This run uses the IHP SG13G2 PDK with a modified .lib file. The gates' delay, capacitance and power values were changed, so the results differ from those of the original IHP SG13G2. The other PDK files (.lef, .gds, wire RC) are unchanged.

`src/rtl/serial_to_parallel_pkg.sv`:
```
// Shared definitions for the serial link receive side: FSM state type,
// default word width and the bit counter width helper.
package s2p_pkg;

    // Default word width, shared with the parallel-to-serial transmitter.
    localparam int S2P_DATA_W = 8;

    typedef enum logic {
        IDLE  = 1'b0,
        SHIFT = 1'b1
    } s2p_state_e;

    // The counter must be able to hold values 0 through data_w.
    function automatic int s2p_cnt_w(input int data_w);
        return $clog2(data_w + 1);
    endfunction

endpackage

```
`src/rtl/serial_to_parallel_if.sv`:
```
// Serial link bundle: bit stream in, assembled word out over valid/ready,
// plus sticky error status. The slave modport is the receiver's view.
interface s2p_if #(
    parameter int DATA_W = s2p_pkg::S2P_DATA_W
) ();

    logic              serial_in;
    logic              bit_en;
    logic              start;
    logic [DATA_W-1:0] parallel_out;
    logic              out_valid;
    logic              out_ready;
    logic              busy;
    logic              overrun;
    logic              frame_err;
    logic              clear_err;

    modport master (
        output serial_in, bit_en, start, out_ready, clear_err,
        input  parallel_out, out_valid, busy, overrun, frame_err
    );

    modport slave (
        input  serial_in, bit_en, start, out_ready, clear_err,
        output parallel_out, out_valid, busy, overrun, frame_err
    );

endinterface

```
`src/rtl/serial_to_parallel.sv`:
```
// Deserializer for the single-bit serial link: frames words on a start strobe,
// counts bits, and hands each completed word out through one holding register.
module serial_to_parallel
    import s2p_pkg::*;
#(
    parameter int DATA_W    = S2P_DATA_W,
    parameter bit MSB_FIRST = 1'b0
) (
    input  logic  clk,
    input  logic  rst_n,
    s2p_if.slave  link
);

    localparam int CNT_W = s2p_cnt_w(DATA_W);

    typedef logic [DATA_W-1:0] word_t;
    typedef logic [CNT_W-1:0]  cnt_t;

    s2p_state_e state_q, state_d;
    cnt_t       cnt_q,   cnt_d;
    word_t      shreg_q, shreg_d;
    word_t      pout_q,  pout_d;
    logic       vld_q,   vld_d;
    logic       ovr_q,   ovr_d;
    logic       ferr_q,  ferr_d;

    logic       accept;
    logic       complete;
    logic       ovr_set;
    logic       ferr_set;
    word_t      word_c;

    // One-hot mask for the register position of received bit k.
    function automatic word_t bit_mask(input cnt_t k);
        int unsigned pos;
        if (MSB_FIRST) begin
            pos = DATA_W - 1 - 32'(k);
        end else begin
            pos = 32'(k);
        end
        return word_t'(1) << pos;
    endfunction

    assign accept = vld_q & link.out_ready;

    always_comb begin
        state_d  = state_q;
        cnt_d    = cnt_q;
        shreg_d  = shreg_q;
        complete = 1'b0;
        ferr_set = 1'b0;
        word_c   = shreg_q;

        unique case (state_q)
            IDLE: begin
                if (link.bit_en && link.start) begin
                    shreg_d = link.serial_in ? bit_mask(cnt_t'(0)) : '0;
                    cnt_d   = cnt_t'(1);
                    state_d = SHIFT;
                end
            end
            SHIFT: begin
                if (link.bit_en) begin
                    if (link.start) begin
                        // Resync: the partial word is abandoned, this bit starts afresh.
                        ferr_set = 1'b1;
                        shreg_d  = link.serial_in ? bit_mask(cnt_t'(0)) : '0;
                        cnt_d    = cnt_t'(1);
                    end else begin
                        word_c = link.serial_in ? (shreg_q | bit_mask(cnt_q)) : shreg_q;
                        if (cnt_q == cnt_t'(DATA_W - 1)) begin
                            complete = 1'b1;
                            shreg_d  = '0;
                            cnt_d    = '0;
                            state_d  = IDLE;
                        end else begin
                            shreg_d  = word_c;
                            cnt_d    = cnt_q + cnt_t'(1);
                        end
                    end
                end
            end
            default: begin
                state_d = IDLE;
                cnt_d   = '0;
                shreg_d = '0;
            end
        endcase
    end

    // Holding register: a finished word loads if the slot is free or is
    // being emptied this very edge; otherwise it is dropped as an overrun.
    always_comb begin
        pout_d  = pout_q;
        vld_d   = vld_q;
        ovr_set = 1'b0;

        if (complete) begin
            if (!vld_q || accept) begin
                pout_d = word_c;
                vld_d  = 1'b1;
            end else begin
                ovr_set = 1'b1;
            end
        end else if (accept) begin
            vld_d = 1'b0;
        end
    end

    // Setting a sticky flag takes priority over clearing it.
    always_comb begin
        ovr_d  = ovr_q;
        ferr_d = ferr_q;
        if (link.clear_err) begin
            ovr_d  = 1'b0;
            ferr_d = 1'b0;
        end
        if (ovr_set) begin
            ovr_d = 1'b1;
        end
        if (ferr_set) begin
            ferr_d = 1'b1;
        end
    end

    always_ff @(posedge clk or negedge rst_n) begin
        if (!rst_n) begin
            state_q <= IDLE;
            cnt_q   <= '0;
            shreg_q <= '0;
            pout_q  <= '0;
            vld_q   <= 1'b0;
            ovr_q   <= 1'b0;
            ferr_q  <= 1'b0;
        end else begin
            state_q <= state_d;
            cnt_q   <= cnt_d;
            shreg_q <= shreg_d;
            pout_q  <= pout_d;
            vld_q   <= vld_d;
            ovr_q   <= ovr_d;
            ferr_q  <= ferr_d;
        end
    end

    assign link.parallel_out = pout_q;
    assign link.out_valid    = vld_q;
    assign link.busy         = (state_q == SHIFT);
    assign link.overrun      = ovr_q;
    assign link.frame_err    = ferr_q;

endmodule
```
`src/flat_wrapper.sv`:
```
// flat-port wrapper written by rule: the top's interface ports become plain ports
module serial_to_parallel_flat import s2p_pkg::*;
#(
    parameter int DATA_W    = S2P_DATA_W,
    parameter bit MSB_FIRST = 1'b0
)
  (clk, rst_n, link_serial_in, link_bit_en, link_start, link_out_ready, link_clear_err, link_parallel_out, link_out_valid, link_busy, link_overrun, link_frame_err);
  s2p_if #(.DATA_W(DATA_W)) link_i ();
  input  logic clk;
  input  logic rst_n;
  input wire logic [$bits(link_i.serial_in)-1:0] link_serial_in;
  input wire logic [$bits(link_i.bit_en)-1:0] link_bit_en;
  input wire logic [$bits(link_i.start)-1:0] link_start;
  input wire logic [$bits(link_i.out_ready)-1:0] link_out_ready;
  input wire logic [$bits(link_i.clear_err)-1:0] link_clear_err;
  output wire logic [$bits(link_i.parallel_out)-1:0] link_parallel_out;
  output wire logic [$bits(link_i.out_valid)-1:0] link_out_valid;
  output wire logic [$bits(link_i.busy)-1:0] link_busy;
  output wire logic [$bits(link_i.overrun)-1:0] link_overrun;
  output wire logic [$bits(link_i.frame_err)-1:0] link_frame_err;
  assign link_i.serial_in = link_serial_in;
  assign link_i.bit_en = link_bit_en;
  assign link_i.start = link_start;
  assign link_i.out_ready = link_out_ready;
  assign link_i.clear_err = link_clear_err;
  assign link_parallel_out = link_i.parallel_out;
  assign link_out_valid = link_i.out_valid;
  assign link_busy = link_i.busy;
  assign link_overrun = link_i.overrun;
  assign link_frame_err = link_i.frame_err;
  serial_to_parallel #(.DATA_W(DATA_W), .MSB_FIRST(MSB_FIRST)) u_core (.clk(clk), .rst_n(rst_n), .link(link_i));
endmodule
```
`config.mk`:
```
export PLATFORM = ihp-sg13g2
export DESIGN_NAME = serial_to_parallel_flat
export DESIGN_NICKNAME = d
export VERILOG_FILES = /design/src/rtl/serial_to_parallel_pkg.sv /design/src/rtl/serial_to_parallel_if.sv /design/src/rtl/serial_to_parallel.sv /design/src/flat_wrapper.sv
export SDC_FILE = /design/constraint.sdc
export NUM_CORES = 1
export LEC_CHECK = 0
export BUFFER_PORTS_ARGS = -buffer_cell sg13g2_buf_4
export CAP_MARGIN = 40
export CORE_MARGIN = 24
export CORE_UTILIZATION = 50
export CTS_CLUSTER_DIAMETER = 150
export CTS_CLUSTER_SIZE = 7
export DETAILED_ROUTE_END_ITERATION = 8
export LIB_FILES = /design/modified/sg13g2_stdcell_typ_1p20V_25C.lib
export PLACE_DENSITY = 0.76
export SLEW_MARGIN = 0
export SYNTH_ARGS = -nofsm -noshare
export SYNTH_HDL_FRONTEND = slang
export SYNTH_SLANG_ARGS = --single-unit
export TNS_END_PERCENT = 10
```
`constraint.sdc`:
```
create_clock -name clk -period 0.8 [get_ports clk]
set_input_delay 0.16 -clock clk [delete_from_list [all_inputs] [get_ports clk]]
set_output_delay 0.16 -clock clk [all_outputs]
set_load 0.02 [all_outputs]
```
`ihp-sg13g2_excerpts/config.mk`:
```
# Excerpt of ihp-sg13g2/config.mk
# The design's config.mk overrides what is set with ?=.
export DONT_USE_CELLS += \
sg13g2_lgcp_1 \
sg13g2_sighold \
sg13g2_slgcp_1 \
sg13g2_dfrbp_2
export MIN_ROUTING_LAYER    ?= Metal2
export MAX_ROUTING_LAYER    ?= Metal5
```
`ihp-sg13g2_excerpts/tech.lef`:
```
# Excerpt of ihp-sg13g2/lef/sg13g2_tech.lef
LAYER Metal2
  TYPE ROUTING ;
  DIRECTION VERTICAL ;
  PITCH 0.48 ;
  WIDTH 0.20 ;
END Metal2
LAYER Metal3
  TYPE ROUTING ;
  DIRECTION HORIZONTAL ;
  PITCH 0.42 ;
  WIDTH 0.20 ;
END Metal3
LAYER Metal4
  TYPE ROUTING ;
  DIRECTION VERTICAL ;
  PITCH 0.48 ;
  WIDTH 0.20 ;
END Metal4
LAYER Metal5
  TYPE ROUTING ;
  DIRECTION HORIZONTAL ;
  PITCH 0.42 ;
  WIDTH 0.20 ;
END Metal5
# Excerpt of ihp-sg13g2/lef/sg13g2_stdcell.lef
SITE CoreSite
  CLASS CORE ;
  SIZE 0.48 BY 3.78 ;
END CoreSite
```
`ihp-sg13g2_excerpts/setRC.tcl`:
```
# Excerpt of ihp-sg13g2/setRC.tcl
# Resistance in kohm and capacitance in pF, per um of wire. Final timing uses extracted values instead.
set_layer_rc -layer Metal2 -resistance 2.53519E-03 -capacitance 1.69121E-04
set_layer_rc -layer Metal3 -resistance 1.54329E-03 -capacitance 1.82832E-04
set_layer_rc -layer Metal4 -resistance 6.31424E-04 -capacitance 1.66454E-04
set_layer_rc -layer Metal5 -resistance 6.84051E-04 -capacitance 8.57431E-05
set_wire_rc -signal -resistance 2.07259E-03 -capacitance 1.73072E-04
set_wire_rc -clock -resistance 2.48603E-03 -capacitance 1.44812E-04
```
`ihp-sg13g2_excerpts/modified/cells.lib`:
```
/* Modified .lib (not the original IHP SG13G2 values) */
/* An excerpt, not the whole library; the values are the modified ones that the flow read. It holds,
   for a selection of cell families, the type with the most instances after synthesis. Some cells of
   the worst setup path after synthesis are included. Some of that path's arcs have their delay
   table, with only the index points near the path's slews and loads. Where several tables fit an
   arc's edges, the slowest sets its delay; tables that set no delay on this path are left out. The
   other tables are samples, cut to their first index points. Everything else is left out. */
/* /design/modified/sg13g2_stdcell_typ_1p20V_25C.lib (modified) */
library (sg13g2_stdcell_typ_1p20V_25C) {
  delay_model : table_lookup;
  capacitive_load_unit (1,pf);
  leakage_power_unit : "1pW";
  time_unit : "1ns";
  voltage_unit : "1V";
  nom_voltage : 1.2;
  power_lut_template (POWER_7x7ds1) {
    variable_1 : input_transition_time;
    variable_2 : total_output_net_capacitance;
  }
  lu_table_template (TIMING_DELAY_7x7ds1) {
    variable_1 : input_net_transition;
    variable_2 : total_output_net_capacitance;
  }
  power_lut_template (passive_POWER_7x1ds1) {
    variable_1 : input_transition_time;
  }
  cell (sg13g2_a21oi_1) {
    area : 9.072;
    cell_leakage_power : 81.2787;
    pin (Y) {
      direction : "output";
      function : "!((A1*A2)+B1)";
      internal_power () {
        related_pin : "B1";
        rise_power (POWER_7x7ds1) {
          index_1 ("0.0186, 0.0966, 0.174");
          index_2 ("0.001, 0.0234, 0.039");
          values ( \
            "0.00277802, 0.0033323, 0.00328117", \
            "0.00270439, 0.00302401, 0.00308351", \
            "0.00289515, 0.00292918, 0.00300289" \
          );
        }
      }
    }
    pin (A1) {
      direction : "input";
      capacitance : 0.00298378;
      rise_capacitance : 0.00295606;
      fall_capacitance : 0.0030115;
    }
    pin (A2) {
      direction : "input";
      capacitance : 0.003019;
      rise_capacitance : 0.00306486;
      fall_capacitance : 0.00297313;
    }
    pin (B1) {
      direction : "input";
      capacitance : 0.00284951;
      rise_capacitance : 0.00291931;
      fall_capacitance : 0.00277971;
    }
  }
  cell (sg13g2_a21oi_2) {
    area : 14.5152;
    pin (Y) {
      direction : "output";
      function : "!((A1*A2)+B1)";
      timing () {
        related_pin : "B1";
        timing_sense : negative_unate;
        timing_type : combinational;
        when : "(A1 * !A2)";
        cell_rise (TIMING_DELAY_7x7ds1) {
          index_1 ("0.0186, 0.0966");
          index_2 ("0.001, 0.0468, 0.078");
          values ( \
            "0.0213056, 0.0939149, 0.141898", \
            "0.0350088, 0.11259, 0.160697" \
          );
        }
      }
    }
    pin (A1) {
      direction : "input";
      capacitance : 0.00575491;
      rise_capacitance : 0.00570053;
      fall_capacitance : 0.00580928;
    }
    pin (A2) {
      direction : "input";
      capacitance : 0.00601948;
      rise_capacitance : 0.00610965;
      fall_capacitance : 0.00592931;
    }
    pin (B1) {
      direction : "input";
      capacitance : 0.00558371;
      rise_capacitance : 0.00572383;
      fall_capacitance : 0.00544357;
    }
  }
  cell (sg13g2_and2_1) {
    area : 9.072;
    cell_leakage_power : 61.9245;
    pin (X) {
      direction : "output";
      function : "(A*B)";
      timing () {
        related_pin : "A";
        timing_sense : positive_unate;
        timing_type : combinational;
        cell_rise (TIMING_DELAY_7x7ds1) {
          index_1 ("0.0186, 0.0966");
          index_2 ("0.001, 0.0234");
          values ( \
            "0.0384525, 0.0783476", \
            "0.0571226, 0.0975821" \
          );
        }
      }
    }
    pin (A) {
      direction : "input";
      capacitance : 0.00322905;
      rise_capacitance : 0.00323135;
      fall_capacitance : 0.00322674;
    }
    pin (B) {
      direction : "input";
      capacitance : 0.00322087;
      rise_capacitance : 0.00328866;
      fall_capacitance : 0.00315308;
    }
  }
  cell (sg13g2_buf_8) {
    area : 23.5872;
    cell_leakage_power : 325.564;
    pin (X) {
      direction : "output";
      function : "A";
      timing () {
        related_pin : "A";
        timing_sense : positive_unate;
        timing_type : combinational;
        cell_rise (TIMING_DELAY_7x7ds1) {
          index_1 ("0.0186, 0.0966, 0.174, 0.3294, 0.6408");
          index_2 ("0.001, 0.1872, 0.312");
          values ( \
            "0.0536356, 0.123563, 0.165675", \
            "0.0899314, 0.160987, 0.202956", \
            "0.113545, 0.186486, 0.228365", \
            "0.14769, 0.224916, 0.266456", \
            "0.194769, 0.281168, 0.322033" \
          );
        }
      }
    }
    pin (A) {
      direction : "input";
      capacitance : 0.0093367;
      rise_capacitance : 0.00949265;
      fall_capacitance : 0.00918076;
    }
  }
  cell (sg13g2_dfrbpq_1) {
    area : 48.9888;
    cell_leakage_power : 290.994;
    pin (Q) {
      direction : "output";
      function : "IQ";
      timing () {
        related_pin : "CLK";
        timing_sense : non_unate;
        timing_type : rising_edge;
        cell_rise (TIMING_DELAY_7x7ds1) {
          index_1 ("0.0186, 0.0966");
          index_2 ("0.0234, 0.039");
          values ( \
            "0.117425, 0.140382", \
            "0.137642, 0.160661" \
          );
        }
      }
    }
    pin (CLK) {
      direction : "input";
      capacitance : 0.00249271;
      rise_capacitance : 0.00267242;
      fall_capacitance : 0.00228306;
      internal_power () {
        rise_power (passive_POWER_7x1ds1) {
          index_1 ("0.0186, 0.0966, 0.174");
          values ( \
            "0.0127038, 0.0122596, 0.0122899" \
          );
        }
      }
    }
    pin (D) {
      direction : "input";
      capacitance : 0.00127766;
      rise_capacitance : 0.00126858;
      fall_capacitance : 0.00128675;
    }
    pin (RESET_B) {
      direction : "input";
      capacitance : 0.00457799;
      rise_capacitance : 0.00458693;
      fall_capacitance : 0.00457054;
    }
    ff (IQ,IQN) {
      clear : "RESET_B'";
      clocked_on : "CLK";
      next_state : "D";
    }
  }
  cell (sg13g2_inv_1) {
    area : 5.4432;
    cell_leakage_power : 23.9412;
    pin (Y) {
      direction : "output";
      function : "!(A)";
      timing () {
        related_pin : "A";
        timing_sense : negative_unate;
        timing_type : combinational;
        cell_rise (TIMING_DELAY_7x7ds1) {
          index_1 ("0.0186, 0.0966");
          index_2 ("0.001, 0.0234, 0.039");
          values ( \
            "0.0172743, 0.0713134, 0.107635", \
            "0.0334601, 0.106998, 0.144767" \
          );
        }
      }
    }
    pin (A) {
      direction : "input";
      capacitance : 0.0031542;
      rise_capacitance : 0.00321112;
      fall_capacitance : 0.00309728;
    }
  }
  cell (sg13g2_nand2_1) {
    area : 7.2576;
    cell_leakage_power : 45.4975;
    pin (Y) {
      direction : "output";
      function : "!(A*B)";
    }
    pin (A) {
      direction : "input";
      capacitance : 0.00392486;
      rise_capacitance : 0.00398159;
      fall_capacitance : 0.00386814;
    }
    pin (B) {
      direction : "input";
      capacitance : 0.00405024;
      rise_capacitance : 0.0042106;
      fall_capacitance : 0.00388987;
    }
  }
  cell (sg13g2_nand2_2) {
    area : 10.8864;
    pin (Y) {
      direction : "output";
      function : "!(A*B)";
      timing () {
        related_pin : "B";
        timing_sense : negative_unate;
        timing_type : combinational;
        cell_fall (TIMING_DELAY_7x7ds1) {
          index_1 ("0.0186, 0.0966");
          index_2 ("0.001, 0.0468");
          values ( \
            "0.0204593, 0.0812428", \
            "0.0349869, 0.103793" \
          );
        }
      }
    }
    pin (A) {
      direction : "input";
      capacitance : 0.0076046;
      rise_capacitance : 0.00773054;
      fall_capacitance : 0.00747868;
    }
    pin (B) {
      direction : "input";
      capacitance : 0.00776986;
      rise_capacitance : 0.00809514;
      fall_capacitance : 0.00744457;
    }
  }
  cell (sg13g2_nor2_1) {
    area : 7.2576;
    cell_leakage_power : 59.7049;
    pin (Y) {
      direction : "output";
      function : "!(A+B)";
      internal_power () {
        related_pin : "B";
        rise_power (POWER_7x7ds1) {
          index_1 ("0.0186, 0.0966, 0.174");
          index_2 ("0.001, 0.0234");
          values ( \
            "0.0027482, 0.00326222", \
            "0.00264557, 0.00295059", \
            "0.00283515, 0.00292338" \
          );
        }
      }
    }
    pin (A) {
      direction : "input";
      capacitance : 0.00328393;
      rise_capacitance : 0.00325315;
      fall_capacitance : 0.00331471;
    }
    pin (B) {
      direction : "input";
      capacitance : 0.00315258;
      rise_capacitance : 0.00323219;
      fall_capacitance : 0.00307297;
    }
  }
  cell (sg13g2_nor2_2) {
    area : 10.8864;
    pin (Y) {
      direction : "output";
      function : "!(A+B)";
      timing () {
        related_pin : "B";
        timing_sense : negative_unate;
        timing_type : combinational;
        cell_fall (TIMING_DELAY_7x7ds1) {
          index_1 ("0.0186, 0.0966");
          index_2 ("0.001, 0.0234");
          values ( \
            "0.0163984, 0.0395166", \
            "0.0320656, 0.0722513" \
          );
        }
      }
    }
    pin (A) {
      direction : "input";
      capacitance : 0.00626759;
      rise_capacitance : 0.00621821;
      fall_capacitance : 0.00631696;
    }
    pin (B) {
      direction : "input";
      capacitance : 0.00605267;
      rise_capacitance : 0.00621121;
      fall_capacitance : 0.00589411;
    }
  }
  cell (sg13g2_o21ai_1) {
    area : 9.072;
    cell_leakage_power : 51.9224;
    pin (Y) {
      direction : "output";
      function : "!((A1+A2)*B1)";
      timing () {
        related_pin : "A1";
        timing_sense : negative_unate;
        timing_type : combinational;
        cell_rise (TIMING_DELAY_7x7ds1) {
          index_1 ("0.0186, 0.0966, 0.174");
          index_2 ("0.001, 0.0234, 0.039");
          values ( \
            "0.0481259, 0.161011, 0.238308", \
            "0.0686508, 0.184343, 0.261844", \
            "0.0819965, 0.204311, 0.282095" \
          );
        }
      }
    }
    pin (A1) {
      direction : "input";
      capacitance : 0.00354013;
      rise_capacitance : 0.00363739;
      fall_capacitance : 0.00344287;
    }
    pin (A2) {
      direction : "input";
      capacitance : 0.00350763;
      rise_capacitance : 0.00370392;
      fall_capacitance : 0.00331134;
    }
    pin (B1) {
      direction : "input";
      capacitance : 0.00337011;
      rise_capacitance : 0.0034646;
      fall_capacitance : 0.00327562;
    }
  }
}
```
The following results are with the modified .lib, not the original.
# After elaboration in Yosys (flattened, before gate mapping)
# Index checks and enable logic that the tools add are counted.
# totals
reg_bits,24
latch_bits,0
mem_bits_rw,0
mem_bits_ro,0
inputBits,7
output_inout_bits,12
n_memories,0
# op_classes
addsub,1
multipliers,0
n_div,0
order_cmp,0
eq_ne,4
n_shift,1
n_mux,35
bitwise,3
reduce_logical,9
# ops
op,count
2-to-1 mux 8 bit,8
2-to-1 mux 1 bit,20
2-to-1 mux 4 bit,4
one-hot mux 8 bit (2 select lines),1
bitwise OR 8 bit,1
one-hot mux 4 bit (2 select lines),1
<< shifter 1 x 4 -> 8 bit (first input constant),1
AND reduction 2 bit,3
nonzero test 2 bit,3
adder 4 x 1 -> 4 bit (second input constant),1
equality test 4 x 3 -> 1 bit (second input constant),1
inequality test 2 bit (second input constant),2
inequality test 2 x 1 -> 1 bit (second input constant),1
one-hot mux 1 bit (2 select lines),1
bitwise AND 1 bit,1
logical AND 1 bit,1
logical NOT 1 bit,1
logical OR 1 bit,1
NOT 1 bit,1

# Depth between registers and ports, before layout
# depth
depth_word,7
depth_mapped,6
mapped_depth_nobuf,4

# Worst setup path before layout
# Ideal clock, no wire load.
# synth_timing
kind,reg2reg
start,"register u_core.state_q, in the netlist u_core.link.busy"
end,"register u_core.pout_q[5], in the netlist u_core.link.parallel_out[5]"
setup_ps,61
t_arrival_ps,691
required_ps,739
path_slack_ps,48
stages_incl_launch_ff,7
path_buffers,2
period_less_slack_ps,752
path_cell_list,dfrbpq_1 buf_8 nand2_2 nor4_2 buf_8 nor2_2 a21oi_2
# synth_between
elab_chain_len,2
elab_cells_between_ends,3
# synth_rtl
item,line,text
start: declaration,serial_to_parallel.sv:19,"s2p_state_e state_q, state_d;"
start signal: assignment,serial_to_parallel.sv:136,state_q <= state_d;
2-to-1 mux 1 bit,serial_to_parallel.sv:54,unique case (state_q)
AND reduction 2 bit (no line),--,
end signal: assignment,serial_to_parallel.sv:139,pout_q <= pout_d;
end: declaration,serial_to_parallel.sv:22,"word_t pout_q, pout_d;"
# Several ways; a longest one is shown, not always the timed one.
# A chain may end at the register's enable or synchronous reset.

# Worst setup path after layout
# layout_timing
start,"register u_core.state_q, in the netlist u_core.link.busy"
end,output link_busy
# layout_rtl
item,line,text
end: declaration,flat_wrapper.sv:18,output wire logic [$bits(link_i.busy)-1:0] link_busy;
# No word-level cell between the ends.

# Use of the excerpt's cells after synthesis
# synth_cells_by_type
lib_cell,count,total_area_um2
dfrbpq_1,24,1175.7
a21oi_1,21,190.5
nor2_1,16,116.1
o21ai_1,9,81.6
inv_1,9,49.0
nand2_1,6,43.5
buf_8,4,94.3
a21oi_2,2,29.0
nor2_2,2,21.8
nand2_2,1,10.9
and2_1,1,9.1
types not in the excerpt (11),24,254.0
total,119,2075.6

# Cell delays on the worst setup path before layout
# Ideal clock, no wire load.
# synth_launch
kind,reg2reg
launch_clk_at_ns,0.0000
# synth_path_arcs
lib_cell,pins,edge_in_out,input_slew_ns,load_cap_pF,arc_delay_ns
dfrbpq_1,CLK to Q,rise to rise,0.0000,0.0295,0.1216
buf_8,A to X,rise to rise,0.0676,0.0398,0.0912
nand2_2,B to Y,rise to fall,0.0338,0.0165,0.0444
nor4_2,A to Y,fall to rise,0.0389,0.0291,0.2380
buf_8,A to X,rise to rise,0.2505,0.0423,0.1470
nor2_2,B to Y,rise to fall,0.0424,0.0054,0.0268
a21oi_2,B1 to Y,fall to rise,0.0230,0.0013,0.0225
# synth_path_end
t_arrival_ns,0.6914
required_ns,0.7391
path_slack_ns,0.0478

The following results are with the modified .lib, not the original.
==> flow_summary.ini <==
[outcome]
status = finished, final reports clean

[clocking]
htreeDepth = 2
clock_sinks = 24
clk_path_buf_depth = 2
cts_tree = done
cts_buffers = 5
clk_pin_slew_worst_paths_ps = 60
hold_buffers = 0
insertion_delay_ps = 190
cts_root_buf = buf_2

[pwr]
p_int_uw = 2740
p_comb_frac = 0.212
switchingPower_uw = 726
seq_power_share = 0.693
leakage_uw = 0.0577
clkPwrFrac = 0.094
vdd_drop_max_mv = 18.1
powerDensity_mw_per_mm2 = 1470
total_power_uw = 3470
p_sw_frac = 0.210

[routing]
metal3_length_microns = 1500
avgViaCountPerCell = 6.23
drt-metal2-wl_microns = 1940
dr_total_vias = 910
wl_microns = 3570
ant_nets = 0
drcViolationCount = 0
drt_pre_antenna_iters = 4
dr.first_iter.drc_count = 120
wl_per_cell_microns = 24.4
metal4_length_microns = 126

[sta]
max_slew_margin = 0.876
fmax_mhz = 1410
fin_setup_tns_ps = 0
hold_viol_final = 0
drv_fanout = 0
min_period_over_period = 0.886
drv_slew = 0
worstMarginPinSlew_ps = 310
period_minus_slack_ps = 709
fin_skew_ps = 4.61
rsz0062_at_grt = false
setup_viol = 0

[place]
numPortBuffers = 18
hpwlAfterDp_microns = 2880
place_congestion = 0.479

[critical_path]
cp_max_fo = 7
end_kind = primary output
cp.arrival_ps = 550
crit_start = u_core.link.busy
rr_endpoint = u_core.link.parallel_out[2]
rr_startpoint = u_core.cnt_q[0]
critPathRequiredTime_ps = 640
regToRegSetupSlack_ps = 130
path_class = register to primary output
startpoint_type = register
r2r_cells = 5

[min_path]
hold_end = u_core.cnt_q[3]
hold_class = primary input to register
hp-start = link_bit_en
whs_path_depth = 2

[final_layout]
register_area_sq_mm = 0.00118
multiInputGateArea_sq_um = 749
fillCellCount = 204
antenna_cells = 0
nets = 155
final_util = 0.604
drive_above_1_share = 0.219
area_growth_pct = 13.3

[synthesis]
yosys_warnings = 1
synth_seq_area_share = 0.566
synth_cell_type_count = 22
synth_seq_cells = 24
synthCells = 119
avgSynthCellArea_sq_um = 17.4
syn_area_sq_mm = 0.00208
synth_nets = 126

[floorplanning]
core_area_sq_mm = 0.00389
row_count = 16
die-area_sq_mm = 0.0126
pin_count = 19
start_util = 0.534
dieHeight_microns = 112
fp.dieW_microns = 112
tap_cells = 0

[global_routing]
grt_max_degree = 9
grt_pass1_wl_microns = 6070
grt-ovfl-total = 0
antenna_found_initial = 0
grt_pass1_vias = 956
grt_usage = 0.0446

[job]
maxCapViolations = 0
==> critical path, cell delays in order (launching register included) <==
cell and delay [ps]:
dfrbpq_1 150, buf_2 120, buf_4 100
==> registers in the layout, summed over array words and instances, names as in the netlist <==
name	count
u_core.link.frame_err	1
u_core.link.parallel_out	8
u_core.link.overrun	1
u_core.link.out_valid	1
u_core.link.busy	1
u_core.cnt_q	4
u_core.shreg_q	8
==> placed cells by master (no fill, tap or decap), types with 3 or more instances in the layout <==
cell type | Yosys | final
nand2_1 | 6 | 6
nor3_1 | 5 | 5
a21oi_1 | 21 | 21
inv_1 | 9 | 9
nor2_1 | 16 | 16
buf_1 | 1 | 6
buf_2 | 0 | 8
nand2b_1 | 5 | 5
o21ai_1 | 9 | 9
nor2b_1 | 3 | 3
buf_4 | 0 | 18
dfrbpq_1 | 24 | 24
==> power by group through the flow <==
stage / sequential [uW] / clock [uW] / combinational [uW]
finish: 2400 / 327 / 736
global route: 2430 / 381 / 817
CTS: 2410 / 337 / 754
detailed placement: 2440 / 0 / 751
global placement: 2430 / 0 / 736
floorplan: 2510 / 0 / 349
==> worst max-delay path by stage <==
stage	slack (ps)	end
2_1_floorplan	50	u_core.link.parallel_out[5]
3_3_place_gp	80	u_core.link.parallel_out[7]
3_5_place_dp	60	u_core.link.parallel_out[4]
4_1_cts	40	link_busy
5_1_grt	30	link_busy
6_report	90	link_busy
==> synth_stat cells (all sizes together) <==
cell type | number | area share
nor2 | 18 | 0.066
a21oi | 23 | 0.11
a21o | 2 | 0.012
and2 | 1 | 0.0044
nand2 | 7 | 0.026
dfrbpq | 24 | 0.57
nand3b | 1 | 0.0061
nand4 | 1 | 0.0052
nor2b | 3 | 0.013
nand2b | 5 | 0.022
nor3 | 5 | 0.022
a221oi | 2 | 0.014
nor4 | 1 | 0.010
buf | 5 | 0.049
inv | 9 | 0.024
nand3 | 2 | 0.0087
a22oi | 1 | 0.0052
o21ai | 9 | 0.039
==> per-stage QoR <==
step	setup WS [ps]	hold WS (ps)	cells	area [sq um]
2_1_floorplan	47.8	140	119	2080
4_1_cts	39.7	93.3	146	2350
6_report	91.0	96.6	146	2350
3_5_place_dp	60.4	148	141	2300
5_1_grt	32.7	74.8	146	2350
3_3_place_gp	77.0	144	141	2300
==> cell type report <==
| type | count | area share |
|---|---|---|
| clock buffer | 5 | 0.0193 |
| multi-input combinational | 81 | 0.319 |
| sequential | 24 | 0.500 |
| timing repair buffer | 27 | 0.141 |
| inverter | 9 | 0.0208 |
==> cells by family after synthesis <==
kind of cell,after synthesis,synth area share
buffers and inverters,14,0.0726
AOI/OAI and AO/OA,37,0.177
and+or+nand+nor,44,0.184
DFF,24,0.566
==> layer usage <==
| metal | GRT usage | share of wire |
|---|---|---|
| Metal2 | 0.116 | 0.54 |
| Metal3 | 0.0679 | 0.42 |
| Metal4 | 0.000759 | 0.035 |
| Metal5 | 0 | 0 |
==> timing repair <==
| action | CTS | global route |
|---|---|---|
| gates resized for setup | 0 | 1 |
| setup buffers | 0 | 0 |
| endpoints found under the setup margin | 0 | 1 |
| hold endpoints to repair | 0 | 0 |
Power figures use the tool's default switching activity.
